[src/rtl/lcd_pkg.sv]
// rtl/lcd_pkg.sv - shared HD44780 bus constants, timing defaults and state encoding
package lcd_pkg;

  localparam int CLK_HZ = 50_000_000;

  // Defaults in 50 MHz cycles.
  localparam int DEF_T_SETUP  = 3;
  localparam int DEF_T_EPULSE = 12;
  localparam int DEF_T_HOLD   = 2;
  localparam int DEF_T_GAP    = 12;

  localparam int TIMER_W = 8;

  localparam logic RS_CMD  = 1'b0;
  localparam logic RS_DATA = 1'b1;

  typedef enum logic [2:0] {
    ST_IDLE,
    ST_SETUP,
    ST_E_HIGH,
    ST_HOLD,
    ST_GAP,
    ST_DONE
  } lcd_state_e;

endpackage

[src/rtl/lcd_cycle_timer.sv]
// rtl/lcd_cycle_timer.sv - loadable down-counter; zero marks the last cycle of a timed phase
module lcd_cycle_timer #(
  parameter int WIDTH = 8
) (
  input  logic             clk,
  input  logic             reset,
  input  logic             load,
  input  logic [WIDTH-1:0] load_value,
  output logic             zero
);

  logic [WIDTH-1:0] count;

  always_ff @(posedge clk or negedge reset) begin
    if (!reset) begin
      count <= '0;
    end else if (load) begin
      count <= load_value;
    end else if (count != '0) begin
      count <= count - WIDTH'(1);
    end
  end

  assign zero = (count == '0);

endmodule

[src/rtl/lcd_reader.sv]
// rtl/lcd_reader.sv - timed HD44780 read cycle with optional busy-flag polling
module lcd_reader
  import lcd_pkg::*;
#(
  parameter int T_SETUP   = DEF_T_SETUP,
  parameter int T_EPULSE  = DEF_T_EPULSE,
  parameter int T_HOLD    = DEF_T_HOLD,
  parameter int T_GAP     = DEF_T_GAP,
  parameter int MAX_POLLS = 1000
) (
  input  logic       clk,
  input  logic       reset,
  input  logic       start,
  input  logic       rs_sel,
  input  logic       poll,
  input  logic [7:0] lcd_db_in,
  output logic       lcd_rs,
  output logic       lcd_rw,
  output logic       lcd_e,
  output logic       lcd_db_oe,
  output logic [7:0] data_out,
  output logic       busy_flag,
  output logic       ready,
  output logic       done,
  output logic       timeout
);

  localparam int CNT_W = $clog2(MAX_POLLS + 1);
  localparam logic [CNT_W-1:0] MAX_CNT = CNT_W'(MAX_POLLS);

  lcd_state_e         state, next_state;
  logic               zero, load;
  logic [TIMER_W-1:0] load_value;
  logic               rs_lat, poll_lat, rs_next, active_next, timeout_next;
  logic [CNT_W-1:0]   poll_cnt;

  lcd_cycle_timer #(.WIDTH(TIMER_W)) u_timer (
    .clk        (clk),
    .reset      (reset),
    .load       (load),
    .load_value (load_value),
    .zero       (zero)
  );

  always_comb begin
    next_state   = state;
    timeout_next = 1'b0;
    case (state)
      ST_IDLE:   if (start) next_state = ST_SETUP;
      ST_SETUP:  if (zero) next_state = ST_E_HIGH;
      ST_E_HIGH: if (zero) next_state = ST_HOLD;
      ST_HOLD:   if (zero) next_state = ST_GAP;
      ST_GAP: begin
        if (zero) begin
          if (poll_lat && data_out[7]) begin
            if (poll_cnt < MAX_CNT) begin
              next_state = ST_SETUP;
            end else begin
              next_state   = ST_DONE;
              timeout_next = 1'b1;
            end
          end else begin
            next_state = ST_DONE;
          end
        end
      end
      ST_DONE:   next_state = ST_IDLE;
      default:   next_state = ST_IDLE;
    endcase
  end

  // The timer is reloaded with (duration - 1) whenever a new state is entered.
  always_comb begin
    load = (next_state != state);
    case (next_state)
      ST_SETUP:  load_value = TIMER_W'(T_SETUP - 1);
      ST_E_HIGH: load_value = TIMER_W'(T_EPULSE - 1);
      ST_HOLD:   load_value = TIMER_W'(T_HOLD - 1);
      ST_GAP:    load_value = TIMER_W'(T_GAP - 1);
      default:   load_value = '0;
    endcase
  end

  always_comb begin
    rs_next     = (state == ST_IDLE && start) ? rs_sel : rs_lat;
    active_next = (next_state == ST_SETUP) || (next_state == ST_E_HIGH) ||
                  (next_state == ST_HOLD)  || (next_state == ST_GAP);
  end

  // Bus outputs are registered from next_state so RW/OE only move on E-low cycles.
  always_ff @(posedge clk or negedge reset) begin
    if (!reset) begin
      state     <= ST_IDLE;
      rs_lat    <= 1'b0;
      poll_lat  <= 1'b0;
      poll_cnt  <= '0;
      data_out  <= 8'h00;
      lcd_e     <= 1'b0;
      lcd_rw    <= 1'b0;
      lcd_rs    <= 1'b0;
      lcd_db_oe <= 1'b1;
      ready     <= 1'b1;
      done      <= 1'b0;
      timeout   <= 1'b0;
    end else begin
      state <= next_state;
      if (state == ST_IDLE && start) begin
        rs_lat   <= rs_sel;
        poll_lat <= poll & (rs_sel == RS_CMD);
        poll_cnt <= '0;
      end
      if (state == ST_E_HIGH && zero) begin
        data_out <= lcd_db_in;
        if (poll_cnt != MAX_CNT) poll_cnt <= poll_cnt + CNT_W'(1);
      end
      lcd_e     <= (next_state == ST_E_HIGH);
      lcd_rw    <= active_next;
      lcd_db_oe <= ~active_next;
      lcd_rs    <= active_next & rs_next;
      ready     <= (next_state == ST_IDLE);
      done      <= (next_state == ST_DONE);
      timeout   <= timeout_next;
    end
  end

  assign busy_flag = data_out[7];

endmodule

[config.mk]
export PLATFORM = asap7
export DESIGN_NAME = lcd_reader
export DESIGN_NICKNAME = d
export VERILOG_FILES = /design/src/rtl/lcd_pkg.sv /design/src/rtl/lcd_cycle_timer.sv /design/src/rtl/lcd_reader.sv
export SDC_FILE = /design/constraint.sdc
export NUM_CORES = 1
export LEC_CHECK = 0
export ABC_AREA = 1
export BUFFER_PORTS_ARGS = -buffer_cell BUFx2_ASAP7_75t_R
export CAP_MARGIN = 20
export CORE_MARGIN = 2.5
export CORE_UTILIZATION = 34
export CORNER = WC
export CTS_CLUSTER_DIAMETER = 8
export DETAILED_ROUTE_END_ITERATION = 10
export SYNTH_ARGS = -nofsm -noshare
export SYNTH_HDL_FRONTEND = slang
export SYNTH_SLANG_ARGS = --single-unit
export TNS_END_PERCENT = 10
[constraint.sdc]
# times in ps, capacitances in fF
create_clock -name clk -period 400 [get_ports clk]
set_clock_uncertainty 10 [all_clocks]
set_input_delay 80 -clock clk [delete_from_list [all_inputs] [get_ports clk]]
set_output_delay 80 -clock clk [all_outputs]
set_load 2 [all_outputs]
== Word level (Yosys, flattened, before mapping) ==
Cells that the tools add are included.
Storage, ports and cells
  bits in registers: 38
  logic and storage cells: 62
  output and inout port bits: 16
  input port bits: 13
Operators by class
  muxes and demuxes: 19
  order comparisons: 1
  bitwise gates (word level): 4
  equal/unequal tests: 11
  reductions and logical operators: 12
  add/subtract/negate cells: 2
Operators with widths (count)
  $mux W10: 3
  $mux W3: 7
  $mux W8: 2
  $pmux W3 S5: 1
  $eq A3 B2 Y1 const B: 4
  $pmux W4 S3: 1
  $add A10 B1 Y10 const B: 1
  $lt A10 B10 Y1 const B: 1
  $ne A10 B10 Y1 const B: 1
  $eq A3 B3 Y1 const B: 3
  $logic_not A8 Y1: 1
  $reduce_bool A8 Y1: 1
  $sub A8 B1 Y8 const B: 1
  $eq A3 B1 Y1 const B: 2
  $logic_not A3 Y1: 2
  $mux W1: 5
  $logic_and A1 B1 Y1: 3
  $logic_or A1 B1 Y1: 3
  $ne A3 B3 Y1: 1
  $and A1 B1 Y1: 2
  $not A1 Y1: 2
  $reduce_bool A2 Y1: 1
  $reduce_or A2 Y1: 1

== Depth between registers and ports, before layout ==
Gate-level depths: netlist of run 1.
  depth in word-level cells: 10
  gate-level depth with buffers: 11
  gate-level depth less buffers: 11

== Modules after synthesis ==
A second synthesis of run 1 with hierarchy kept.
Unflattened totals
  cell total of the unflattened synthesis: 248
  area total of the unflattened synthesis: 34.030 µm²
Modules (own cells, without submodules)
  lcd_reader: cells an instance 192, instances 1, area each 26.084 µm², seq. area each 11.372 µm²
  lcd_cycle_timer: cells an instance 56, instances 1, area each 7.946 µm², seq. area each 3.033 µm²

== Worst setup path after synthesis of run 1 ==
Ideal clock, no wire load.
  path kind: register -> register
  from: register u_timer.count[0]
  to: register u_timer.count[3]
  library setup time: 37.2 ps
  required time: 352.8 ps
  path slack: -58.1 ps
  buffers on the path: 0
  cell stages (with the launch flop): 10
  arrival time: 411.0 ps
  clock period less this slack: 458.1 ps
  path through: DFFASRHQNx1 NAND2x2 NOR2x2 NAND3x1 AOI21x1 OAI21x1 OAI21x1 NAND2x2 INVx1 NOR2x1
Between the ends
  word-level cells in the longest chain between the ends: 7
  elaborated cells on any way between the ends: 18
  those cells by class: add/sub (1); eq/ne (5); mux (8); reduce/logical (4)
RTL lines
  start: declaration: RTL line lcd_cycle_timer.sv:12  | logic [WIDTH-1:0] count;
  start signal: assignment: RTL line lcd_cycle_timer.sv:18  | count <= load_value;
  start signal: assignment: RTL line lcd_cycle_timer.sv:20  | count <= count - WIDTH'(1);
  $logic_not A8 Y1: RTL line lcd_cycle_timer.sv:24  | assign zero = (count == '0);
  $mux W3, on equally long branches
  $pmux W3 S5: RTL line lcd_reader.sv:48  | case (state)
  $eq A3 B2 Y1 / $eq A3 B3 Y1 (equally long branches): RTL line lcd_reader.sv:75  | case (next_state)
  $reduce_or A2 Y1 (no line)
  $pmux W4 S3: RTL line lcd_reader.sv:75
  $mux W8: RTL line lcd_cycle_timer.sv:17  | end else if (load) begin
Parallel ways exist; a longest one is shown, timed or not. The select of a mux whose other input is x is not followed.
A chain may end at the register's enable or synchronous reset.

== Worst setup path in the final report of run 1 ==
  from: register u_timer.count[5]
  to: register lcd_rw
Between the ends
  word-level cells in the longest chain between the ends: 7
  elaborated cells on any way between the ends: 13
  those cells by class: eq/ne (4); mux (5); reduce/logical (4)
RTL lines
  $logic_not A8 Y1 (*): RTL line lcd_cycle_timer.sv:24
  $mux W3, on equally long branches
  $pmux W3 S5 (*): RTL line lcd_reader.sv:48
  named net next_state[0]: RTL line lcd_reader.sv:31  | lcd_state_e state, next_state;
  $eq A3 B1 Y1 / $eq A3 B2 Y1 (equally long branches): RTL line lcd_reader.sv:86  | active_next = (next_state == ST_SETUP) || (next_state == ST_E_HIGH) ||
  $logic_or A1 B1 Y1 (2 in a row): RTL line lcd_reader.sv:86
  $logic_or A1 B1 Y1 (*): RTL line lcd_reader.sv:87  | (next_state == ST_HOLD) || (next_state == ST_GAP);
  named net active_next: RTL line lcd_reader.sv:34  | logic rs_lat, poll_lat, rs_next, active_next, timeout_next;
  end signal: assignment: RTL line lcd_reader.sv:117  | lcd_rw <= active_next;
  end: declaration: RTL line lcd_reader.sv:18  | output logic lcd_rw,
Mark *: on every way through the listed nets, which the timed path passes. The rest lies on a longest branch.

==> results.yml, run 1 <==
outcome:
  status: "finished, violations left"
  violations: "negative setup slack"
placed_design:
  pre_cts_ws_ps: -44.86
  gp_congestion: 0.5545
  io_buffers: 28
  hpwl_um: 484.4
power_and_ir_drop:
  p_sw_frac: 0.4315
  total_power_w: 0.0004250
  vdd_drop_max_mv: 2.716
  intPower_w: 0.0002412
  leakage_nw: 448.1
  clock_power_share: 0.106
  p_per_area_nw_per_um2: 9972
  seq_power_share: 0.301
  p_sw_w: 0.0001834
  p_comb_frac: 0.593
global_routing:
  use_m3: 0.06993
  grtUsageTotal: 0.03532
  use_m4: 0.01846
  overflow: 0
  grt_max_degree: 23
  grt_pass1_wl_um: 983
  m2_usage: 0.07030
  grt_pass1_vias: 2173
  gr-max-usage-layer: "M2"
clock_network:
  clk_latency_ps: 81
  cts_tree: "done"
  cts_inserted_buffers: 5
  path_clk_slew_ps: 61
  cts_num_sinks: 38
  htree_levels: 2
  ctsRootBufferMaster: "BUFx2"
  clockBufferDepth: 2
drt:
  num_vias: 2247
  ant_nets: 0
  drtIter0Drc: 71
  wl_um: 601
  viasPerCell: 5.250
  drt_first_pass_iters: 2
  drc: 0
  wl_per_cell_um: 1.404
yosys:
  syn_avg_cell_area_um2: 0.1384
  synth-adder-area-share: 0
  yosys.area_share.simple: 0.2617
  synth_xor_area_frac: 0.03010
  synth_comb_area_leader: "simple AND/OR/NAND/NOR gates"
  ys_ff_latch: 38
  syn_inst: 231
  ys_seq_area_frac: 0.4505
  syn_area_um2: 31.97
  ys_types: 31
  ys_warn_count: 1
  synth_compound_area_frac: 0.1715
timing:
  tightestPinTransition_ps: 154.2
  drv_slew: 0
  slew_headroom: 0.5182
  fmax_ghz: 2.230
  min_period_over_period: 1.121
  final.setup.worst_slack_ps: -48.48
  finalSetupViolations: 26
  hold_viol: 0
  grt_setup_unrepaired: "true"
  whs_ps: 9.249
  period_minus_slack_ps: 448.5
flow_run:
  maxCapViolations: 0
floorplan:
  initial_utilization: 0.3520
  ios: 29
  core-area_um2: 90.83
  dieHeight_um: 14.70
  rows: 35
  dieArea_um2: 216.0
  die_w_um: 14.70
worst_setup_path:
  crit_path_top_delay_cell: "DFFASRHQNx1"
  endpoint_kind: "flop"
  path_max_fanout: 5
  crit_type: "flop to flop"
  cp-start-kind: "flop"
  crit_required_ps: 448
  arrival_ps: 497
  crit_family: "simple AND/OR/NAND/NOR gates"
  path_buf_inv: 3
  crit_chain: "NAND2x2, NOR2x2, NAND3x1, AOI21x1, OAI21x1, BUFx6f, INVx1, OA21x2, AND2x4, INVx5"
  slowest_delay_ps: 116
finish:
  fillCellCount: 510
  num-nets-final: 370
  layout_commonest_cell: "BUFx2"
  layout_common_cells: "BUFx2 (85), DFFASRHQNx1 (38), TIEHIx1 (38)"
  areaGrowthSynthToFinish_pct: 33.29
  final_core_util: 0.4692
  layout-drive-gt1-share: 0.3911
  diodes: 0
worst_hold_path:
  min_path_type: "primary input to flop"
-- cell type report --
cell class                 instances  area, um^2  share of cell area
tap                               70       2.041             0.04790
tie                               38       1.662             0.03900
clock buffer                       5      0.3645            0.008553
timing repair buffer              88       6.678              0.1567
multi-input combinational        138       14.89              0.3493
inverter                          48       2.333             0.05474
clock inverter                     3      0.2479            0.005816
sequential                        38       14.41              0.3380
-- sequential cells by signal (all words and copies together), names as in the netlist --
signal / flops
data_out: 8
done: 1
lcd_db_oe: 1
lcd_e: 1
lcd_rs: 1
lcd_rw: 1
poll_cnt: 10
poll_lat: 1
ready: 1
rs_lat: 1
state: 3
timeout: 1
u_timer.count: 8
-- worst reg2reg max path, stage by stage, from the launching register on --
cell	delay, ps
DFFASRHQNx1	116
NAND2x2	41
NOR2x2	36
NAND3x1	33
AOI21x1	18
OAI21x1	30
BUFx6f	36
INVx1	15
OA21x2	45
AND2x4	37
INVx5	9
-- what timing repair did --
item | CTS | global route
setup buffers | 2 | 1
pin swaps | 9 | 5
hold endpoints to repair | 0 | 10
hold buffers | 0 | 3
setup endpoints to repair | 31 | 33
resized for setup | 9 | 2
-- power groups by stage --
stage	logic [W]	clock network (W)	registers, W
finish	0.000252	0.0000451	0.000128
global route	0.000267	0.0000493	0.000130
CTS	0.000254	0.0000463	0.000128
detailed placement	0.000249	0	0.000131
global placement	0.000249	0	0.000130
floorplan	0.000176	0	0.000132
-- per-stage QoR --
stage               std cells  area [um^2]  TNS, ps
floorplan                 268        33.59    -1097
global placement          414        41.35   -476.5
detailed placement        414        41.35   -615.0
CTS                       424        42.30   -603.1
global route              428        42.62    -1034
finish                    428        42.62   -531.4
-- kinds of logic after synthesis --
kind of cell,count (synthesis)
and+or+nand+nor,83
buffers and inverters,54
AOI/OAI and AO/OA,49
DFF,38
xor gates and xnor gates,6
other,1
-- metal layers --
| metal | wire (um) | vias up |
|---|---|---|
| M7 | 0 | - |
| M4 | 59 | 18 |
| M1 | - | 935 |
| M2 | 222 | 1214 |
| M5 | 24 | 0 |
| M3 | 294 | 80 |
| M6 | 0 | 0 |
-- cells in the mapped netlist (all sizes together) --
library cell  number  share of area
AOI21             12          0.044
DFFASRHQN         38           0.45
TIEHI              1         0.0014
XOR2               4          0.020
AOI22              1         0.0046
NOR2              26          0.077
AOI211             1         0.0055
OAI22              3          0.014
INV               48          0.071
OR4                1         0.0032
BUF                6          0.014
NAND2             23          0.074
OA21               3         0.0096
AO32               3          0.011
AND2              11          0.032
AO22               1         0.0041
OR3                5          0.014
NAND3              5          0.029
OR2                1         0.0027
OAI21             12          0.044
AO21              13          0.036
AND4               1         0.0032
XNOR2              2          0.010
AND3              10          0.027
-- path summary, 6_finish.rpt --
| kind | cells past startpoint | start | endpoint | slack, ps |
|---|---|---|---|---|
| worst max register to register | 10 | u_timer.count[5] | lcd_rw | -48 |
| worst max-delay path | 10 | u_timer.count[5] | lcd_rw | -48 |
| worst min register to register | 2 | poll_cnt[9] | poll_cnt[9] | 93 |
| min in group asynchronous | 2 | reset | done | 21 |
| max in group asynchronous | 3 | reset | poll_cnt[0] | 220 |
| worst min-delay path | 2 | lcd_db_in[0] | data_out[0] | 9 |
Power figures use the tool's default switching activity.
==> inputs of run 2 (changes only) <==
CORE_MARGIN = 1   (was 2.5)
==> run 2 against run 1 <==
  * Sequential cell count unchanged
  * Register-to-register slack about the same
  * The flow still finishes with violations (negative setup slack)
  * Power grew 1.9%
  * Clock-buffer cell count increased by 1
  * First-iteration DRC count down 68%
  * Critical path depth is the same
  * Largest cell class unchanged
  * Sequential share of layout area fell by 0.13 points
==> results.yml, run 2 (synthesized netlist as in run 1, its figures left out) <==
outcome:
  status: "finished, violations left"
  violations: "negative setup slack"
timing:
  tightestPinTransition_ps: 174.1
  finalSetupTns_ps: -461.1
  period_minus_slack_ps: 447.2
  min_period_over_period: 1.118
  grt_setup_unrepaired: "true"
  slew_headroom: 0.4559
  finalSetupViolations: 26
  fmax_ghz: 2.236
  hold_viol: 0
  whs_ps: 7.126
  final.setup.worst_slack_ps: -47.19
  drv_slew: 0
placed_design:
  gp_congestion: 0.5469
  place_area_um2: 41.54
  placed_cells_incl_taps: 415
  pre_cts_ws_ps: -41.77
  io_buffers: 28
  hpwl_um: 435.5
flow_run:
  maxCapViolations: 0
finish:
  fillCellCount: 477
  layout-drive-gt1-share: 0.3950
  layout_common_cells: "BUFx2 (81), DFFASRHQNx1 (38), TIEHIx1 (38)"
  num-nets-final: 369
  multiInputGateArea_um2: 14.94
  largest_reg_flops: 10
  final_cell_area_um2: 42.78
  reg.largest.list: "poll_cnt: 10 flops, data_out: 8 flops, u_timer.count: 8 flops"
  areaGrowthSynthToFinish_pct: 33.79
  regMostFlops: "poll_cnt"
  seqCellArea_um2: 14.41
  diodes: 0
  final_cells: 427
  layout_commonest_cell: "BUFx2"
drt:
  drt_first_pass_iters: 2
  drtIter0Drc: 23
  wl_per_cell_um: 1.274
  wl_um: 544
  num_vias: 2218
  viasPerCell: 5.194
  ant_nets: 0
  drc: 0
worst_setup_path:
  arrival_ps: 492
  crit_type: "flop to flop"
  crit_required_ps: 444
  cp-start-kind: "flop"
  endpoint_kind: "flop"
  path_max_fanout: 4
floorplan:
  die_w_um: 11.70
  core-area_um2: 91.34
  dieHeight_um: 11.70
  rows: 35
  initial_utilization: 0.3500
  ios: 29
  dieArea_um2: 136.8
clock_network:
  cts_hold_buffers: 0
  clockBufferDepth: 2
  cts_inserted_buffers: 5
  cts_num_sinks: 38
  ctsRootBufferMaster: "BUFx2"
  cts_tree: "done"
  clk_latency_ps: 81
  htree_levels: 2
  path_clk_slew_ps: 61
power_and_ir_drop:
  vdd_drop_max_mv: 2.860
  p_per_area_nw_per_um2: 10120
  leakage_nw: 456.3
worst_hold_path:
  min_path_type: "primary input to flop"
global_routing:
  grtUsageTotal: 0.05335
  grt_pass1_vias: 2187
  grt_max_degree: 26
  grt_pass1_wl_um: 956
  overflow: 0
-- run 2: final cells by class --
class / instances / area share
Clock inverter: 2 / 0.003408
Clock buffer: 6 / 0.01261
Tie cell: 38 / 0.03885
Multi-Input combinational cell: 138 / 0.3494
Timing Repair Buffer: 87 / 0.1568
Sequential cell: 38 / 0.3367
Tap cell: 70 / 0.04772
Inverter: 48 / 0.05453
-- run 2: final timing paths --
path | from | cells past startpoint | to | slack [ps]
min in group asynchronous | reset | 1 | lcd_rs | 8
max in group asynchronous | reset | 2 | poll_cnt[9] | 240
worst min-delay path | lcd_db_in[5] | 2 | data_out[5] | 7
worst max-delay path | u_timer.count[7] | 10 | lcd_rw | -47
worst max register to register | u_timer.count[7] | 10 | lcd_rw | -47
worst min register to register | poll_cnt[9] | 1 | poll_cnt[9] | 72
-- run 2: what timing repair did --
action,CTS,global route
setup endpoints to repair,29,32
setup buffers,3,1
pin swaps,5,4
gates resized for setup,7,4
-- run 2: power by group --
part           switching (W)  total [W]  internal (W)
combinational       0.000133   0.000257      0.000123
clock              0.0000301  0.0000485     0.0000184
sequential         0.0000185   0.000128      0.000109
-- run 2: per-stage QoR --
| step | power, W | util |
|---|---|---|
| after floorplan | 0.0003074 | - |
| after global placement | 0.0003810 | 0.4547 |
| after detailed placement | 0.0003815 | 0.4547 |
| after CTS | 0.0004352 | 0.4664 |
| after global routing | 0.0004533 | 0.4683 |
| final | 0.0004329 | 0.4683 |
-- run 2: metal layers --
| layer | up-vias | track usage | share of wire | wire length, um |
|---|---|---|---|---|
| M7 | - | 0 | 0 | 0 |
| M6 | 0 | 0 | 0 | 0 |
| M5 | 0 | 0.02009 | 0.033 | 18 |
| M4 | 17 | 0.01587 | 0.057 | 31 |
| M3 | 66 | 0.1057 | 0.49 | 266 |
| M2 | 1202 | 0.1197 | 0.42 | 227 |
| M1 | 933 | - | - | - |
-- run 2: critical path: stages (launching register included) --
cell and delay (ps):
DFFASRHQNx1 115, NAND2x2 40, NOR2x2 36, NAND3x1 32, AOI21x1 18, OAI21x1 29, BUFx6f 35, INVx1 14
OA21x2 45, AND2x4 37, INVx5 9
==> inputs of run 3 (changes only) <==
PLACE_DENSITY_LB_ADDON = 0.05   (was default)
==> run 3 against run 2 <==
  * Critical endpoint unchanged
  * Final cell count is 3.7% higher
  * Critical path depth is the same
  * Sequential share of layout area is 1.1 points lower
  * Sequential power hardly changed
  * Die area unchanged
  * The run still ends with negative setup slack unresolved
  * First-iteration DRC count down 4.3%
  * Critical path type unchanged
  * Via count rose by 4.2%
  * Hold slack better by 0.32 ps
  * Largest cell class unchanged
  * Sequential cell count unchanged
  * Non-clock buffer count up 16
==> results.yml, run 3 (synthesized netlist as in run 1, its figures left out) <==
global_routing:
  overflow: 0
  grt_max_degree: 23
  grt_pass1_wl_um: 1013
  grtUsageTotal: 0.05748
  grt_pass1_vias: 2214
timing:
  slew_headroom: 0.5139
  fmax_ghz: 2.227
  period_minus_slack_ps: 449.1
  grt_setup_unrepaired: "true"
  hold_viol: 0
  whs_ps: 7.442
  final.setup.worst_slack_ps: -49.13
  tightestPinTransition_ps: 155.6
  drv_slew: 0
  min_period_over_period: 1.123
  finalSetupViolations: 30
floorplan:
  dieHeight_um: 11.70
  rows: 35
  initial_utilization: 0.3500
  ios: 29
  core-area_um2: 91.34
  die_w_um: 11.70
  dieArea_um2: 136.8
worst_setup_path:
  crit_path_top_delay_cell: "DFFASRHQNx1"
  endpoint_kind: "flop"
  path_buf_inv: 3
  crit_family: "simple AND/OR/NAND/NOR gates"
  rrSetupSlack_ps: -49
  crit_type: "flop to flop"
  arrival_ps: 494
  crit_chain: "NAND2x2, NOR2x2, NAND3x1, AOI21x1, OAI21x1, BUFx6f, INVx1, OA21x2, AND2x4, INVx5"
  cp-start-kind: "flop"
  slowest_delay_ps: 115
  path_max_fanout: 5
  crit_required_ps: 445
worst_hold_path:
  min_path_type: "primary input to flop"
placed_design:
  gp_congestion: 0.5568
  pre_cts_ws_ps: -45.14
  placed_cells_incl_taps: 423
  place_area_um2: 42.11
  hpwl_um: 459
  io_buffers: 28
finish:
  layout_commonest_cell: "BUFx2"
  num-nets-final: 385
  layout-drive-gt1-share: 0.4182
  final_cell_area_um2: 44.16
  final_core_util: 0.4835
  regMostFlops: "poll_cnt"
  largest_reg_flops: 10
  areaGrowthSynthToFinish_pct: 38.12
  layout_common_cells: "BUFx2 (93), INVx1 (39), DFFASRHQNx1 (38), TIEHIx1 (38), NOR2x1 (21)"
  reg.largest.list: "poll_cnt: 10 flops, data_out: 8 flops, u_timer.count: 8 flops"
  final_cells: 443
  diodes: 0
clock_network:
  cts_num_sinks: 38
  clk_latency_ps: 82
  clockBufferDepth: 2
  cts_inserted_buffers: 5
  ctsRootBufferMaster: "BUFx2"
  htree_levels: 2
  path_clk_slew_ps: 60
  cts_tree: "done"
drt:
  m4WireLength_um: 43
  wl_per_cell_um: 1.341
  wl_m2_um: 274
  wl_um: 594
  drtIter0Drc: 22
  viasPerCell: 5.217
  num_vias: 2311
  route.m3.wl_um: 260
  ant_nets: 0
  drt_first_pass_iters: 3
  drc: 0
flow_run:
  maxCapViolations: 0
outcome:
  status: "finished, violations left"
  violations: "negative setup slack"
power_and_ir_drop:
  p_per_area_nw_per_um2: 10290
  leakage_nw: 488.2
  vdd_drop_max_mv: 2.652
## run 3: routing by layer
| metal | track usage | share of wire | vias up |
|---|---|---|---|
| M1 | - | - | 965 |
| M5 | 0.01582 | 0.025 | 0 |
| M6 | 0 | 0 | 0 |
| M7 | 0 | 0 | - |
| M4 | 0.02234 | 0.072 | 16 |
| M2 | 0.1404 | 0.46 | 1247 |
| M3 | 0.1046 | 0.44 | 83 |
## run 3: power breakdown
part	internal [W]	switching, W	leakage (nW)
sequential	0.000109	0.0000186	79.4
combinational	0.000137	0.000140	399
clock	0.0000184	0.0000308	10.1
total	0.000265	0.000189	488
## run 3: per-stage QoR
| step | TNS, ps | power [W] |
|---|---|---|
| floorplan | -1097 | 0.0003074 |
| global placement | -845.9 | 0.0003863 |
| detailed placement | -944.2 | 0.0003858 |
| CTS | -806.6 | 0.0004408 |
| global route | -993.0 | 0.0004756 |
| finish | -476.3 | 0.0004542 |
## run 3: path summary, 6_finish.rpt
path	endpoint	cells after the start	start
max	lcd_rw	10	u_timer.count[5]
min	data_out[6]	2	lcd_db_in[6]
max reg2reg	lcd_rw	10	u_timer.count[5]
max in group asynchronous	u_timer.count[3]	3	reset
min reg2reg	rs_lat	2	rs_lat
min in group asynchronous	timeout	2	reset
## run 3: area by class of cell
cell class | count | area [um^2]
Inverter | 48 | 2.304
Timing Repair Buffer | 103 | 8.048
Clock buffer | 6 | 0.5395
Tie cell | 38 | 1.662
Multi-Input combinational cell | 138 | 15.02
Clock inverter | 2 | 0.1458
Fill cell | 535 | 47.18
Tap cell | 70 | 2.041
Sequential cell | 38 | 14.41
## run 3: repair_timing
action / 4_1_cts / 5_1_grt
endpoints found under the hold margin: 0 / 7
hold buffers: 0 / 4
pin swaps: 9 / 10
resized for setup: 12 / 5
setup buffers: 1 / 6
gates cloned: 1 / 0
setup endpoints to repair: 31 / 34
